This design was run with a modified .lib file in place of the original IHP SG13G2 PDK's. Gate delays, capacitances and power were changed (see the excerpt below), so these are not the results of the original IHP SG13G2. The PDK's .lef, .gds and wire RC files are unchanged.

### src/rtl/frame_wr_ctrl_if.sv
// Pixel-in / buffer-write signal bundle for frame_wr_ctrl.
// master = pixel source plus frame buffer side, slave = the write controller.
interface frame_wr_ctrl_if #(
   parameter int PIX_WIDTH  = 8,
   parameter int DATA_WIDTH = 32
);
   logic                  sof;
   logic                  pix_valid;
   logic [PIX_WIDTH-1:0]  pix_data;
   logic                  wr_rdy;
   logic                  wr_en_l;
   logic [DATA_WIDTH-1:0] data_out;
   logic                  frame_done;
   logic                  overflow;
   logic                  busy;

   modport master (
      output sof, pix_valid, pix_data, wr_rdy,
      input  wr_en_l, data_out, frame_done, overflow, busy
   );

   modport slave (
      input  sof, pix_valid, pix_data, wr_rdy,
      output wr_en_l, data_out, frame_done, overflow, busy
   );
endinterface

### src/rtl/frame_wr_ctrl.sv
// Packs pixels into buffer words and writes exactly BUF_SIZE words per frame; a word is offered the cycle after its last pixel.
// wr_rdy stalls are absorbed by a FIFO_DEPTH skid FIFO; a word completing into a full, non-popping FIFO is dropped (sticky overflow).
module frame_wr_ctrl #(
   parameter int PIX_WIDTH  = 8,
   parameter int DATA_WIDTH = 32,
   parameter int BUF_SIZE   = 500,
   parameter int FIFO_DEPTH = 4
) (
   input  logic           wr_clk,
   input  logic           reset,
   frame_wr_ctrl_if.slave bus_if
);
   localparam int PPW = DATA_WIDTH / PIX_WIDTH;
   localparam int PIW = (PPW > 1) ? $clog2(PPW) : 1;
   localparam int WCW = $clog2(BUF_SIZE + 1);
   localparam int AW  = $clog2(FIFO_DEPTH);
   localparam int CW  = AW + 1;

   typedef enum logic [1:0] {
      ST_IDLE,
      ST_CAPTURE,
      ST_DRAIN
   } state_t;

   state_t                state_q, state_d;
   logic [PIW-1:0]        pidx_q, pidx_d;
   logic [DATA_WIDTH-1:0] pack_q, pack_d;
   logic [WCW-1:0]        wcnt_q, wcnt_d;
   logic                  frame_done_q, frame_done_d;
   logic                  overflow_q;

   logic [DATA_WIDTH-1:0] mem_q [FIFO_DEPTH];
   logic [AW-1:0]         rd_ptr_q, wr_ptr_q;
   logic [CW-1:0]         fcnt_q, fcnt_d;

   logic                  take_pix;
   logic                  word_done;
   logic [PIW-1:0]        slot;
   logic                  fifo_empty;
   logic                  fifo_full;
   logic                  pop;
   logic                  push;
   logic                  drop;
   logic                  drain_empty;

   assign fifo_empty  = (fcnt_q == '0);
   assign fifo_full   = (fcnt_q == CW'(FIFO_DEPTH));
   assign pop         = !fifo_empty && bus_if.wr_rdy;
   assign push        = word_done && (!fifo_full || pop);
   assign drop        = word_done && fifo_full && !pop;
   // Only pops happen in DRAIN, so the FIFO empties at this edge iff the last entry leaves now.
   assign drain_empty = fifo_empty || (pop && (fcnt_q == CW'(1)));

   always_comb begin
      state_d      = state_q;
      pidx_d       = pidx_q;
      pack_d       = pack_q;
      wcnt_d       = wcnt_q;
      frame_done_d = 1'b0;
      take_pix     = 1'b0;
      slot         = pidx_q;

      case (state_q)
         ST_IDLE: begin
            if (bus_if.pix_valid && bus_if.sof) begin
               take_pix = 1'b1;
               slot     = '0;
               wcnt_d   = '0;
               state_d  = ST_CAPTURE;
            end
         end
         ST_CAPTURE: begin
            if (bus_if.pix_valid) begin
               take_pix = 1'b1;
               // A mid-frame sof abandons the partial word and restarts the frame.
               if (bus_if.sof) begin
                  slot   = '0;
                  wcnt_d = '0;
               end
            end
         end
         ST_DRAIN: begin
            if (drain_empty) begin
               frame_done_d = 1'b1;
               state_d      = ST_IDLE;
            end
         end
         default: state_d = ST_IDLE;
      endcase

      word_done = take_pix && (slot == PIW'(PPW - 1));

      if (take_pix) begin
         pack_d[int'(slot) * PIX_WIDTH +: PIX_WIDTH] = bus_if.pix_data;
         pidx_d = word_done ? '0 : slot + 1'b1;
      end

      if (word_done) begin
         wcnt_d = wcnt_d + 1'b1;
         if (wcnt_d == WCW'(BUF_SIZE)) begin
            state_d = ST_DRAIN;
         end
      end
   end

   always_comb begin
      case ({push, pop})
         2'b10:   fcnt_d = fcnt_q + 1'b1;
         2'b01:   fcnt_d = fcnt_q - 1'b1;
         default: fcnt_d = fcnt_q;
      endcase
   end

   always_ff @(posedge wr_clk) begin
      if (reset) begin
         state_q      <= ST_IDLE;
         pidx_q       <= '0;
         pack_q       <= '0;
         wcnt_q       <= '0;
         frame_done_q <= 1'b0;
         overflow_q   <= 1'b0;
      end else begin
         state_q      <= state_d;
         pidx_q       <= pidx_d;
         pack_q       <= pack_d;
         wcnt_q       <= wcnt_d;
         frame_done_q <= frame_done_d;
         overflow_q   <= overflow_q | drop;
      end
   end

   always_ff @(posedge wr_clk) begin
      if (reset) begin
         rd_ptr_q <= '0;
         wr_ptr_q <= '0;
         fcnt_q   <= '0;
      end else begin
         if (push) begin
            mem_q[wr_ptr_q] <= pack_d;
            wr_ptr_q        <= wr_ptr_q + 1'b1;
         end
         if (pop) begin
            rd_ptr_q <= rd_ptr_q + 1'b1;
         end
         fcnt_q <= fcnt_d;
      end
   end

   assign bus_if.wr_en_l    = fifo_empty;
   assign bus_if.data_out   = fifo_empty ? '0 : mem_q[rd_ptr_q];
   assign bus_if.frame_done = frame_done_q;
   assign bus_if.overflow   = overflow_q;
   assign bus_if.busy       = (state_q != ST_IDLE);
endmodule

### src/flat_wrapper.sv
// flat-port wrapper written by rule: the top's interface ports become plain ports
module frame_wr_ctrl_flat 
#(
   parameter int PIX_WIDTH  = 8,
   parameter int DATA_WIDTH = 32,
   parameter int BUF_SIZE   = 500,
   parameter int FIFO_DEPTH = 4
)
  (wr_clk, reset, bus_if_sof, bus_if_pix_valid, bus_if_pix_data, bus_if_wr_rdy, bus_if_wr_en_l, bus_if_data_out, bus_if_frame_done, bus_if_overflow, bus_if_busy);
  frame_wr_ctrl_if #(.PIX_WIDTH(PIX_WIDTH), .DATA_WIDTH(DATA_WIDTH)) bus_if_i ();
  input  logic wr_clk;
  input  logic reset;
  input wire logic [$bits(bus_if_i.sof)-1:0] bus_if_sof;
  input wire logic [$bits(bus_if_i.pix_valid)-1:0] bus_if_pix_valid;
  input wire logic [$bits(bus_if_i.pix_data)-1:0] bus_if_pix_data;
  input wire logic [$bits(bus_if_i.wr_rdy)-1:0] bus_if_wr_rdy;
  output wire logic [$bits(bus_if_i.wr_en_l)-1:0] bus_if_wr_en_l;
  output wire logic [$bits(bus_if_i.data_out)-1:0] bus_if_data_out;
  output wire logic [$bits(bus_if_i.frame_done)-1:0] bus_if_frame_done;
  output wire logic [$bits(bus_if_i.overflow)-1:0] bus_if_overflow;
  output wire logic [$bits(bus_if_i.busy)-1:0] bus_if_busy;
  assign bus_if_i.sof = bus_if_sof;
  assign bus_if_i.pix_valid = bus_if_pix_valid;
  assign bus_if_i.pix_data = bus_if_pix_data;
  assign bus_if_i.wr_rdy = bus_if_wr_rdy;
  assign bus_if_wr_en_l = bus_if_i.wr_en_l;
  assign bus_if_data_out = bus_if_i.data_out;
  assign bus_if_frame_done = bus_if_i.frame_done;
  assign bus_if_overflow = bus_if_i.overflow;
  assign bus_if_busy = bus_if_i.busy;
  frame_wr_ctrl #(.PIX_WIDTH(PIX_WIDTH), .DATA_WIDTH(DATA_WIDTH), .BUF_SIZE(BUF_SIZE), .FIFO_DEPTH(FIFO_DEPTH)) u_core (.wr_clk(wr_clk), .reset(reset), .bus_if(bus_if_i));
endmodule
### config.mk
export PLATFORM = ihp-sg13g2
export DESIGN_NAME = frame_wr_ctrl_flat
export DESIGN_NICKNAME = d
export VERILOG_FILES = /design/src/rtl/frame_wr_ctrl_if.sv /design/src/rtl/frame_wr_ctrl.sv /design/src/flat_wrapper.sv
export SDC_FILE = /design/constraint.sdc
export NUM_CORES = 1
export LEC_CHECK = 0
export BUFFER_PORTS_ARGS = -buffer_cell sg13g2_buf_2
export CAP_MARGIN = 10
export CORE_ASPECT_RATIO = 0.6
export CORE_MARGIN = 20
export CORE_UTILIZATION = 60
export CTS_CLUSTER_SIZE = 7
export DETAILED_ROUTE_END_ITERATION = 8
export GPL_TIMING_DRIVEN = 1
export LIB_FILES = /design/modified/sg13g2_stdcell_typ_1p20V_25C.lib
export PLACE_DENSITY = 0.94
export RECOVER_POWER = 100
export SLEW_MARGIN = 5
export SYNTH_ARGS = -nofsm -noshare
export SYNTH_HDL_FRONTEND = slang
export SYNTH_SLANG_ARGS = --single-unit
### constraint.sdc
create_clock -name wr_clk -period 2 [get_ports wr_clk]
set_input_delay 0.2 -clock wr_clk [delete_from_list [all_inputs] [get_ports wr_clk]]
set_output_delay 0.2 -clock wr_clk [all_outputs]
set_load 0.02 [all_outputs]
### ihp-sg13g2_excerpts/config.mk
# Some lines of ihp-sg13g2/config.mk
# The design's config.mk overrides what is set with ?=.
export DONT_USE_CELLS += \
sg13g2_lgcp_1 \
sg13g2_sighold \
sg13g2_slgcp_1 \
sg13g2_dfrbp_2
export IO_PLACER_V ?= Metal2
export IO_PLACER_H ?= Metal3
export MIN_ROUTING_LAYER    ?= Metal2
export MAX_ROUTING_LAYER    ?= Metal5
### ihp-sg13g2_excerpts/tech.lef
# Some lines of ihp-sg13g2/lef/sg13g2_tech.lef
LAYER Metal1
  TYPE ROUTING ;
  DIRECTION HORIZONTAL ;
  PITCH 0.42 ;
  WIDTH 0.16 ;
END Metal1
LAYER Metal2
  TYPE ROUTING ;
  DIRECTION VERTICAL ;
  PITCH 0.48 ;
  WIDTH 0.20 ;
END Metal2
LAYER Metal3
  TYPE ROUTING ;
  DIRECTION HORIZONTAL ;
  PITCH 0.42 ;
  WIDTH 0.20 ;
END Metal3
LAYER Metal4
  TYPE ROUTING ;
  DIRECTION VERTICAL ;
  PITCH 0.48 ;
  WIDTH 0.20 ;
END Metal4
LAYER Metal5
  TYPE ROUTING ;
  DIRECTION HORIZONTAL ;
  PITCH 0.42 ;
  WIDTH 0.20 ;
END Metal5
# Some lines of ihp-sg13g2/lef/sg13g2_stdcell.lef
SITE CoreSite
  CLASS CORE ;
  SIZE 0.48 BY 3.78 ;
END CoreSite
### ihp-sg13g2_excerpts/setRC.tcl
# Some lines of ihp-sg13g2/setRC.tcl
# kohm/um and pF/um, for estimates until the routed wires are extracted.
set_layer_rc -layer Metal2 -resistance 2.53519E-03 -capacitance 1.69121E-04
set_layer_rc -layer Metal3 -resistance 1.54329E-03 -capacitance 1.82832E-04
set_layer_rc -layer Metal4 -resistance 6.31424E-04 -capacitance 1.66454E-04
set_layer_rc -layer Metal5 -resistance 6.84051E-04 -capacitance 8.57431E-05
set_wire_rc -signal -resistance 2.07259E-03 -capacitance 1.73072E-04
set_wire_rc -clock -resistance 2.48603E-03 -capacitance 1.44812E-04
### ihp-sg13g2_excerpts/modified/cells.lib
/* modified .lib (not the original values) */
/* An excerpt, not the whole library; the values are the modified ones that the flow read. Cells:
   for some kinds of gate, the type with the most instances after synthesis. Some cells of the worst
   setup path after layout are included. Delay tables are given for some arcs of that path, cut to
   the rows and columns near its slews and loads. Where several tables fit an arc's edges, the
   slowest sets its delay; tables that set no delay on this path are left out. The other tables are
   samples, cut to their first index points. Everything else is left out. */
/* /design/modified/sg13g2_stdcell_typ_1p20V_25C.lib (modified) */
library (sg13g2_stdcell_typ_1p20V_25C) {
  delay_model : table_lookup;
  capacitive_load_unit (1,pf);
  leakage_power_unit : "1pW";
  time_unit : "1ns";
  voltage_unit : "1V";
  input_threshold_pct_fall : 50;
  input_threshold_pct_rise : 50;
  nom_voltage : 1.2;
  output_threshold_pct_fall : 50;
  output_threshold_pct_rise : 50;
  slew_lower_threshold_pct_fall : 20;
  slew_lower_threshold_pct_rise : 20;
  slew_upper_threshold_pct_fall : 80;
  slew_upper_threshold_pct_rise : 80;
  power_lut_template (POWER_7x7ds1) {
    variable_1 : input_transition_time;
    variable_2 : total_output_net_capacitance;
  }
  lu_table_template (TIMING_DELAY_7x7ds1) {
    variable_1 : input_net_transition;
    variable_2 : total_output_net_capacitance;
  }
  power_lut_template (passive_POWER_7x1ds1) {
    variable_1 : input_transition_time;
  }
  cell (sg13g2_a21o_1) {
    area : 12.7008;
    cell_leakage_power : 212.117;
    pin (X) {
      direction : "output";
      function : "((A1*A2)+B1)";
      max_capacitance : 0.3;
      timing () {
        related_pin : "A1";
        timing_sense : positive_unate;
        timing_type : combinational;
        cell_rise (TIMING_DELAY_7x7ds1) {
          index_1 ("0.0186, 0.0966");
          index_2 ("0.001, 0.0234");
          values ( \
            "0.0985378, 0.184781", \
            "0.142304, 0.2287" \
          );
        }
      }
    }
    pin (A1) {
      direction : "input";
      capacitance : 0.00274476;
      rise_capacitance : 0.00273708;
      fall_capacitance : 0.00275244;
    }
    pin (A2) {
      direction : "input";
      capacitance : 0.00283541;
      rise_capacitance : 0.0028799;
      fall_capacitance : 0.00279091;
    }
    pin (B1) {
      direction : "input";
      capacitance : 0.00265795;
      rise_capacitance : 0.00272292;
      fall_capacitance : 0.00259298;
    }
  }
  cell (sg13g2_and2_1) {
    area : 9.072;
    cell_leakage_power : 210.543;
    pin (X) {
      direction : "output";
      function : "(A*B)";
      max_capacitance : 0.3;
      timing () {
        related_pin : "A";
        timing_sense : positive_unate;
        timing_type : combinational;
        cell_rise (TIMING_DELAY_7x7ds1) {
          index_1 ("0.0186, 0.0966, 0.174");
          index_2 ("0.001, 0.0234");
          values ( \
            "0.0656345, 0.133731", \
            "0.0975023, 0.166563", \
            "0.118415, 0.188293" \
          );
        }
      }
    }
    pin (A) {
      direction : "input";
      capacitance : 0.00254256;
      rise_capacitance : 0.00254437;
      fall_capacitance : 0.00254074;
    }
    pin (B) {
      direction : "input";
      capacitance : 0.00253612;
      rise_capacitance : 0.0025895;
      fall_capacitance : 0.00248274;
    }
  }
  cell (sg13g2_buf_1) {
    area : 7.2576;
    cell_leakage_power : 87.1504;
    pin (X) {
      direction : "output";
      function : "A";
      max_capacitance : 0.3;
    }
    pin (A) {
      direction : "input";
      capacitance : 0.00205968;
      rise_capacitance : 0.00208638;
      fall_capacitance : 0.00203299;
    }
  }
  cell (sg13g2_buf_2) {
    area : 9.072;
    pin (X) {
      direction : "output";
      function : "A";
      max_capacitance : 0.6;
      timing () {
        related_pin : "A";
        timing_sense : positive_unate;
        timing_type : combinational;
        cell_rise (TIMING_DELAY_7x7ds1) {
          index_1 ("0.0966, 0.174, 0.3294");
          index_2 ("0.001, 0.0468, 0.078");
          values ( \
            "0.11034, 0.194373, 0.245959", \
            "0.138925, 0.224706, 0.276371", \
            "0.180295, 0.271066, 0.32189" \
          );
        }
      }
    }
    pin (A) {
      direction : "input";
      capacitance : 0.00238353;
      rise_capacitance : 0.00242333;
      fall_capacitance : 0.00234372;
    }
  }
  cell (sg13g2_dfrbpq_1) {
    area : 48.9888;
    cell_leakage_power : 464.57;
    pin (Q) {
      direction : "output";
      function : "IQ";
      max_capacitance : 0.3;
      timing () {
        related_pin : "CLK";
        timing_sense : non_unate;
        timing_type : rising_edge;
        cell_rise (TIMING_DELAY_7x7ds1) {
          index_1 ("0.0186, 0.0966");
          index_2 ("0.001, 0.0234");
          values ( \
            "0.204769, 0.290238", \
            "0.253987, 0.34021" \
          );
        }
      }
    }
    pin (CLK) {
      direction : "input";
      capacitance : 0.00243732;
      rise_capacitance : 0.00261303;
      fall_capacitance : 0.00223232;
      internal_power () {
        rise_power (passive_POWER_7x1ds1) {
          index_1 ("0.0186, 0.0966");
          values ( \
            "0.00894791, 0.00863501" \
          );
        }
      }
    }
    pin (D) {
      direction : "input";
      capacitance : 0.00124927;
      rise_capacitance : 0.00124039;
      fall_capacitance : 0.00125815;
    }
    pin (RESET_B) {
      direction : "input";
      capacitance : 0.00447626;
      rise_capacitance : 0.004485;
      fall_capacitance : 0.00446897;
    }
    ff (IQ,IQN) {
      clear : "RESET_B'";
      clocked_on : "CLK";
      next_state : "D";
    }
  }
  cell (sg13g2_inv_1) {
    area : 5.4432;
    cell_leakage_power : 64.8933;
    pin (Y) {
      direction : "output";
      function : "!(A)";
      max_capacitance : 0.3;
      timing () {
        related_pin : "A";
        timing_sense : negative_unate;
        timing_type : combinational;
        cell_rise (TIMING_DELAY_7x7ds1) {
          index_1 ("0.0186, 0.0966");
          index_2 ("0.001, 0.0234, 0.039");
          values ( \
            "0.0359882, 0.14857, 0.22424", \
            "0.0697084, 0.222913, 0.301598" \
          );
        }
      }
    }
    pin (A) {
      direction : "input";
      capacitance : 0.00232263;
      rise_capacitance : 0.00236455;
      fall_capacitance : 0.00228073;
    }
  }
  cell (sg13g2_mux2_1) {
    area : 18.144;
    cell_leakage_power : 231.559;
    pin (X) {
      direction : "output";
      function : "(!S*A0)+(S*A1)";
      max_capacitance : 0.3;
      timing () {
        related_pin : "S";
        timing_sense : negative_unate;
        timing_type : combinational;
        when : "(A0 * !A1)";
        cell_fall (TIMING_DELAY_7x7ds1) {
          index_1 ("0.0966, 0.174");
          index_2 ("0.001, 0.0234");
          values ( \
            "0.192631, 0.266557", \
            "0.216458, 0.290251" \
          );
        }
      }
      internal_power () {
        related_pin : "S";
        rise_power (POWER_7x7ds1) {
          index_1 ("0.0186, 0.0966");
          index_2 ("0.001, 0.0234");
          values ( \
            "0.00835063, 0.00870078", \
            "0.0082666, 0.00859899" \
          );
        }
      }
    }
    pin (A0) {
      direction : "input";
      capacitance : 0.00236347;
      rise_capacitance : 0.00239956;
      fall_capacitance : 0.00232737;
    }
    pin (A1) {
      direction : "input";
      capacitance : 0.00245192;
      rise_capacitance : 0.00248787;
      fall_capacitance : 0.00241597;
    }
    pin (S) {
      direction : "input";
      capacitance : 0.00429276;
      rise_capacitance : 0.0043321;
      fall_capacitance : 0.00425343;
    }
  }
  cell (sg13g2_nand4_1) {
    area : 10.8864;
    cell_leakage_power : 150.178;
    pin (Y) {
      direction : "output";
      function : "!(A*B*C*D)";
      max_capacitance : 0.3;
      timing () {
        related_pin : "D";
        timing_sense : negative_unate;
        timing_type : combinational;
        cell_fall (TIMING_DELAY_7x7ds1) {
          index_1 ("0.0966, 0.174");
          index_2 ("0.001, 0.0234");
          values ( \
            "0.113146, 0.301584", \
            "0.13156, 0.325973" \
          );
        }
      }
    }
    pin (A) {
      direction : "input";
      capacitance : 0.00292845;
      rise_capacitance : 0.00296052;
      fall_capacitance : 0.00289637;
    }
    pin (B) {
      direction : "input";
      capacitance : 0.00307055;
      rise_capacitance : 0.00316912;
      fall_capacitance : 0.00297196;
    }
    pin (C) {
      direction : "input";
      capacitance : 0.00308965;
      rise_capacitance : 0.00320119;
      fall_capacitance : 0.00297811;
    }
    pin (D) {
      direction : "input";
      capacitance : 0.00305933;
      rise_capacitance : 0.0031837;
      fall_capacitance : 0.00293497;
    }
  }
  cell (sg13g2_nor2b_1) {
    area : 9.072;
    cell_leakage_power : 121.14;
    pin (Y) {
      direction : "output";
      function : "!(A+!B_N)";
      max_capacitance : 0.3;
      internal_power () {
        related_pin : "B_N";
        rise_power (POWER_7x7ds1) {
          index_1 ("0.0186, 0.0966");
          index_2 ("0.001, 0.0234, 0.039");
          values ( \
            "0.00327438, 0.0033999, 0.00339094", \
            "0.00319961, 0.00336028, 0.00343058" \
          );
        }
      }
    }
    pin (A) {
      direction : "input";
      capacitance : 0.00213414;
      rise_capacitance : 0.00218809;
      fall_capacitance : 0.00208019;
    }
    pin (B_N) {
      direction : "input";
      capacitance : 0.00165413;
      rise_capacitance : 0.00167617;
      fall_capacitance : 0.00163209;
    }
  }
  cell (sg13g2_nor4_2) {
    area : 21.7728;
    pin (Y) {
      direction : "output";
      function : "!(A+B+C+D)";
      max_capacitance : 0.6;
      timing () {
        related_pin : "B";
        timing_sense : negative_unate;
        timing_type : combinational;
        cell_rise (TIMING_DELAY_7x7ds1) {
          index_1 ("0.0966, 0.174, 0.3294");
          index_2 ("0.001, 0.0468");
          values ( \
            "0.138361, 0.428303", \
            "0.155698, 0.450599", \
            "0.179587, 0.492877" \
          );
        }
      }
    }
    pin (A) {
      direction : "input";
      capacitance : 0.00420398;
      rise_capacitance : 0.00415542;
      fall_capacitance : 0.00425254;
    }
    pin (B) {
      direction : "input";
      capacitance : 0.00417353;
      rise_capacitance : 0.00416086;
      fall_capacitance : 0.00418619;
    }
    pin (C) {
      direction : "input";
      capacitance : 0.0041406;
      rise_capacitance : 0.00416111;
      fall_capacitance : 0.0041201;
    }
    pin (D) {
      direction : "input";
      capacitance : 0.0040398;
      rise_capacitance : 0.00417464;
      fall_capacitance : 0.00390496;
    }
  }
  cell (sg13g2_o21ai_1) {
    area : 9.072;
    cell_leakage_power : 178.562;
    pin (Y) {
      direction : "output";
      function : "!((A1+A2)*B1)";
      max_capacitance : 0.3;
      timing () {
        related_pin : "A1";
        timing_sense : negative_unate;
        timing_type : combinational;
        cell_rise (TIMING_DELAY_7x7ds1) {
          index_1 ("0.0186, 0.0966, 0.174");
          index_2 ("0.001, 0.0234");
          values ( \
            "0.0929097, 0.310842", \
            "0.132534, 0.355884", \
            "0.158299, 0.394433" \
          );
        }
      }
    }
    pin (A1) {
      direction : "input";
      capacitance : 0.00259609;
      rise_capacitance : 0.00266742;
      fall_capacitance : 0.00252477;
    }
    pin (A2) {
      direction : "input";
      capacitance : 0.00257226;
      rise_capacitance : 0.00271621;
      fall_capacitance : 0.00242832;
    }
    pin (B1) {
      direction : "input";
      capacitance : 0.00247142;
      rise_capacitance : 0.00254071;
      fall_capacitance : 0.00240212;
    }
  }
  cell (sg13g2_or4_1) {
    area : 14.5152;
    cell_leakage_power : 132.797;
    pin (X) {
      direction : "output";
      function : "(A+B+C+D)";
      max_capacitance : 0.3;
      timing () {
        related_pin : "A";
        timing_sense : positive_unate;
        timing_type : combinational;
        cell_rise (TIMING_DELAY_7x7ds1) {
          index_1 ("0.0186, 0.0966, 0.174");
          index_2 ("0.001, 0.0234");
          values ( \
            "0.0763315, 0.155026", \
            "0.125012, 0.203533", \
            "0.158651, 0.238568" \
          );
        }
      }
    }
    pin (A) {
      direction : "input";
      capacitance : 0.00261373;
      rise_capacitance : 0.00262703;
      fall_capacitance : 0.00260043;
    }
    pin (B) {
      direction : "input";
      capacitance : 0.00252212;
      rise_capacitance : 0.00255757;
      fall_capacitance : 0.00248668;
    }
    pin (C) {
      direction : "input";
      capacitance : 0.00248903;
      rise_capacitance : 0.00254052;
      fall_capacitance : 0.00243755;
    }
    pin (D) {
      direction : "input";
      capacitance : 0.00240611;
      rise_capacitance : 0.00251144;
      fall_capacitance : 0.00230079;
    }
  }
  cell (sg13g2_tiehi) {
    area : 7.2576;
    cell_leakage_power : 78.9699;
    pin (L_HI) {
      direction : "output";
      function : "1";
    }
  }
  cell (sg13g2_xnor2_1) {
    area : 14.5152;
    cell_leakage_power : 259.04;
    pin (Y) {
      direction : "output";
      function : "!(A^B)";
      max_capacitance : 0.3;
      timing () {
        related_pin : "A";
        timing_sense : non_unate;
        timing_type : combinational;
        cell_rise (TIMING_DELAY_7x7ds1) {
          index_1 ("0.0186, 0.0966, 0.174");
          index_2 ("0.001, 0.0234");
          values ( \
            "0.0984569, 0.337411", \
            "0.148307, 0.395635", \
            "0.179275, 0.445924" \
          );
        }
      }
    }
    pin (A) {
      direction : "input";
      capacitance : 0.00528448;
      rise_capacitance : 0.00531568;
      fall_capacitance : 0.00525328;
    }
    pin (B) {
      direction : "input";
      capacitance : 0.00478301;
      rise_capacitance : 0.00480303;
      fall_capacitance : 0.00476299;
    }
  }
}
The following results are with the modified .lib, not the original.
Word level (Yosys, flattened, before mapping)
Memory sizes are Yosys's and may differ from the RTL's. A register that Yosys moved wholly into a read port is not among the register bits.
Index checks and enable logic that the tools add are counted.
- muxes and demuxes: 28
- equal/unequal tests: 8
- shift operators: 2
- bitwise operators: 2
- reduce and logical (&&, ||, !) cells: 17
- add/subtract/negate cells: 7
- operator list (kind ; number):
    $mux 32 ; 2
    $mux 9 ; 4
    $neg 5->33 ; 1
    $shift 8x33->32 const A ; 1
    $shiftx 8x33->32 ; 1
    $bwmux 32 ; 1
    $mux 2 ; 10
    $pmux 9 s2 ; 1
    $add 9x1->9 const B ; 1
    $eq 9x9->1 const B ; 1
    $logic_and 1x1->1 ; 7
    $add 2x1->2 const B ; 3
    $eq 2x2->1 const B ; 3
    $mux 1 ; 6
    $pmux 2 s3 ; 1
    $pmux 3 s2 ; 1
    $eq 2x1->1 const B ; 2
    $pmux 2 s2 ; 1
    $reduce_bool 2->1 ; 2
    $add 3x1->3 const B ; 1
    $eq 3x1->1 const B ; 1
    $eq 3x3->1 const B ; 1
    $logic_not 1->1 ; 3
    $logic_not 3->1 ; 1
    other kinds (7) ; 8
- word-level logic and storage cells: 74
- bits in registers: 54
- memories: 1
- bits in writable memories: 128
- input bits: 13
- memories (memory ; words ; width ; rd ports ; clocked after memory_dff ; wr ports ; RTL line ; source):
    u_core.mem_q ; 4 ; 32 ; 1 ; 1 ; 1 ; frame_wr_ctrl.sv:32 ; logic [DATA_WIDTH-1:0] mem_q [FIFO_DEPTH];

Logic depth before layout (Yosys ltp)
- word-level depth: 9
- gate-level depth with buffers: 8
- mapped depth without buffers: 4

Worst setup path after synthesis
No wires, ideal clock.
- path kind: reg-to-reg
- from: register u_core.state_q[0]
- to: memory u_core.mem_q[0][0]
- data required time: 1836 ps
- path slack: 477 ps
- setup time: 164 ps
- stages on the path, launching flop included: 9
- data arrival time: 1359 ps
- cell sequence: dfrbpq_1 > buf_8 > nor2b_2 > nand4_1 > buf_4 > nor4_2 > buf_8 > buf_16 > mux2_1
- longest elaborated chain between the ends: 8
- elaborated cells between the ends (all ways): 15
- classes of those cells: add/sub (1); eq/ne (2); shift (2); mux (7); reduce/logical (3)
- ends and longest elaborated chain (item ; RTL line ; source):
    from (decl) ; frame_wr_ctrl.sv:25 ; state_t state_q, state_d;
    from (signal assigned) ; frame_wr_ctrl.sv:123 ; state_q <= state_d;
    branches (longest 8 deep; another with $neg 5->33) ; n/a ;
    to (decl) ; frame_wr_ctrl.sv:32 ;
Several ways; the timed one is not identified.

Worst setup path after layout
- from: register u_core.state_q[0]
- to: memory u_core.mem_q[1][20]
The elaborated chain is that of the path after synthesis.

The excerpt's cells in the synthesized netlist
- instances and area (cell ; number ; area (µm²)):
    dfrbpq_1 ; 184 ; 9013.9
    mux2_1 ; 154 ; 2794.2
    nor2b_1 ; 38 ; 344.7
    and2_1 ; 34 ; 308.4
    buf_1 ; 31 ; 225.0
    nand4_1 ; 22 ; 239.5
    buf_2 ; 11 ; 99.8
    inv_1 ; 11 ; 59.9
    a21o_1 ; 10 ; 127.0
    o21ai_1 ; 10 ; 90.7
    or4_1 ; 5 ; 72.6
    xnor2_1 ; 4 ; 58.1
    nor4_2 ; 2 ; 43.5
    tiehi ; 1 ; 7.3
    other types (19) ; 150 ; 2558.3
    total ; 667 ; 16042.9

Worst setup path after layout, arc by arc
Extracted parasitics: loads include the wires, and delays are computed at the effective capacitance, not at the whole load.
- path kind: reg-to-reg
- clock arrival at the launching flip-flop: 0.4304 ns
- arc by arc (cell ; timing arc ; edges ; input wire delay (ns) ; input transition (ns) ; load (pF) ; arc delay (ns) ; arrival at the output (ns)):
    dfrbpq_1 ; CLK to Q ; rise to rise ; 0.0000 ; 0.0319 ; 0.0225 ; 0.2952 ; 0.7256
    nor2b_2 ; B_N to Y ; rise to rise ; 0.0001 ; 0.1286 ; 0.0249 ; 0.2076 ; 0.9333
    nand4_1 ; D to Y ; rise to fall ; 0.0004 ; 0.1274 ; 0.0070 ; 0.1720 ; 1.1057
    buf_1 ; A to X ; fall to fall ; 0.0001 ; 0.1371 ; 0.0350 ; 0.2113 ; 1.3171
    nor4_2 ; B to Y ; fall to rise ; 0.0005 ; 0.1350 ; 0.0118 ; 0.2162 ; 1.5338
    buf_2 ; A to X ; rise to rise ; 0.0002 ; 0.1704 ; 0.0495 ; 0.2272 ; 1.7612
    buf_2 ; A to X ; rise to rise ; 0.0014 ; 0.1283 ; 0.0511 ; 0.2134 ; 1.9760
    mux2_1 ; S to X ; rise to fall ; 0.0008 ; 0.1313 ; 0.0066 ; 0.2217 ; 2.1985
- data arrival time: 2.1986 ns
- data required time: 2.2704 ns
- path slack: 0.0718 ns

The following results are with the modified .lib, not the original.
==> qor.csv <==
metric,value,unit
run_status,"complete, but fails checks",
violations,max-fanout violations,
num_tap_cells,0,
grt_max_degree,17,
fin_setup_tns,0,ns
layout.nets,981,
final.period_utilization,0.964,
power.leakage,617,nW
port_buffers,48,
core,25500,um^2
crit_top_cell,buf_2,
num_rows,32,
cts_buffer_depth,3,
die-area,41800,um^2
setup_slack,0.0718,ns
worst_pin_slew,0.414,ns
ys_ff_latch,184,
path_clk_slew,0.03,ns
ir_drop,3.09,mV
grt_pass1_wl,43.7,mm
hold_slack,0.0547,ns
setup.worst_path.start_class,flip-flop,
nFillCells,957,
die_x,251,um
clock_sinks,184,
antenna_cells,0,
critPathSlowestCell,dfrbpq_1,
vias,5648,
remaining_drc_errors,0,
antenna_found_initial,0,
mostFrequentLayoutCells,"tiehi, dfrbpq_1, mux2_1",
hold_class,primary input to flip-flop,
synth-seq-area-share,0.562,
cap_violations,0,
clock.fmax,519,MHz
drv_slew,0,
critPathMaxFanout,8,
finalCriticalPeriod,1.93,ns
cp-end-kind,flip-flop,
crit_chain,nor2b_2 > nand4_1 > buf_1 > nor4_2 > buf_2 > buf_2 > mux2_1,
finalSetupViolCount,0,
area_growth_syn_to_layout,20.3,%
post_dp_cell_area,17600,um^2
final_antenna_net_count,0,
clock-root-buffer,buf_8,
first_global_vias,6148,
cts_tree,built,
globalplace.congestion,0.481,
avgRoutedWirePerCell,29.0,um
grt_remaining_overflow,0,
grtUsageTotal,0.0895,
finClkSkew,0.00756,ns
worstPathRequired,2.27,ns
hold_path_depth,3,
hold_viol_final,0,
first_pass_iters,4,
ios,49,
layout_commonest_cell,tiehi,
hpwlAfterDp,19.7,mm
syn_area_per_cell,24.1,um^2
initial_core_util,0.629,
wirelength,28.3,mm
max_slew_margin,0.835,
cts_htree_levels,5,
path_class,flip-flop to flip-flop,
cp.arrival,2.20,ns
drv_fanout,1,
r2r_cells,7,
syn_inst,667,
synth.cell_area,16000,um^2
ys_types,33,
layout-drive-gt1-share,0.137,
die_h,167,um
p_per_area,360,nW/um^2
cts_buffers,49,
clk-insertion-delay-late,0.43,ns
place_ws,0.0884,ns
drt-initial-drc-count,235,
critPathMaxStageDelay,0.30,ns
vias_per_cell,5.80,
design_area,19300,um^2
ys_warn_count,1,
[worst paths after layout]
| kind | start | endpoint | slack (ns) |
|---|---|---|---|
| max | u_core.state_q[0] | u_core.mem_q[1][20] | 0.07 |
| min | reset | u_core.fcnt_q[2] | 0.05 |
| max reg2reg | u_core.state_q[0] | u_core.mem_q[1][20] | 0.07 |
| min reg2reg | u_core.bus_if.overflow | u_core.bus_if.overflow | 0.38 |
[per-layer routing]
metal | vias to the layer above | wire [um] | part of all wire | GRT usage
Metal2 | 2556 | 15000 | 0.53 | 0.215
Metal4 | 2 | 615 | 0.022 | 0.000103
Metal1 | 2983 | - | - | -
Metal3 | 107 | 12600 | 0.45 | 0.149
Metal5 | - | 13 | 0.00046 | 0
[state kept, by name, indices dropped and copies added, names as in the netlist, named ones only]
signal,count
u_core.bus_if.frame_done,1
u_core.bus_if.overflow,1
u_core.fcnt_q,3
u_core.mem_q,128
u_core.pack_q,32
u_core.pidx_q,2
u_core.rd_ptr_q,2
u_core.state_q,2
u_core.wcnt_q,9
u_core.wr_ptr_q,2
[timing repair]
action / in CTS / in global routing
hold endpoints to repair: 1 / 0
setup buffers: 2 / 3
resized for setup: 4 / 11
endpoints found under the setup margin: 15 / 101
hold buffers: 1 / 0
gates cloned: 0 / 0
[critical path, delay by kind of cell, from the launching register on]
family        cells  cell delay [ns]
buf+inv           3             0.65
simple gates      3             0.60
flops             1             0.30
mux               1             0.22
[cells in the mapped netlist (all sizes together)]
cell    instances  area [um^2]
or2             2         18.1
or4             5         72.6
and2           34          308
o21ai          10         90.7
xor2            1         14.5
nor2b          39          357
tiehi           1         7.26
xnor2           4         58.1
a21oi           8         72.6
mux4           32         1220
buf            57          735
dfrbpq        184         9010
nand4          22          240
and4            2         29.0
a221oi          1         14.5
nand2b         12          109
a21o           10          127
mux2          154         2790
nand3b          3         38.1
nor2           18          131
nor4           11          142
nor3            8         79.8
nand2          22          160
or3             2         25.4
inv            11         59.9
nand3          14          127
[area by class of cell]
class	count	area, um^2	share of cell area
inverters	11	59.9	0.00310
tie cells	184	1340	0.0692
repair buffers	124	1060	0.0549
multi-input cells	414	6260	0.324
flip-flops and latches	184	9020	0.467
clock buffers	57	1580	0.0817
[power breakdown]
part | switching, W | internal [W] | total [W]
clock network | 0.00110 | 0.00164 | 0.00274
logic | 0.000122 | 0.0000276 | 0.000150
registers | 0.00000730 | 0.00405 | 0.00405
total | 0.00123 | 0.00572 | 0.00695
[cells by family (layout without fill, tap and decap cells)]
family,count (synthesis),in the layout,synth area share
multiplexers,186,186,0.250
AO/OA/AOI/OAI,29,29,0.0190
XOR/XNOR,5,5,0.00452
AND/OR/NAND/NOR,194,194,0.114
flip-flops,184,184,0.562
other,1,184,0.000452
buffers and inverters,68,192,0.0495
[metrics by stage]
step | util | power (W) | std cells
6_report | 0.757 | 0.00695 | 974
2_1_floorplan | - | 0.00419 | 850
5_1_grt | 0.757 | 0.00712 | 974
3_3_place_gp | 0.692 | 0.00423 | 911
4_1_cts | 0.756 | 0.00694 | 971
3_5_place_dp | 0.692 | 0.00423 | 911
Power figures use the tool's default switching activity.
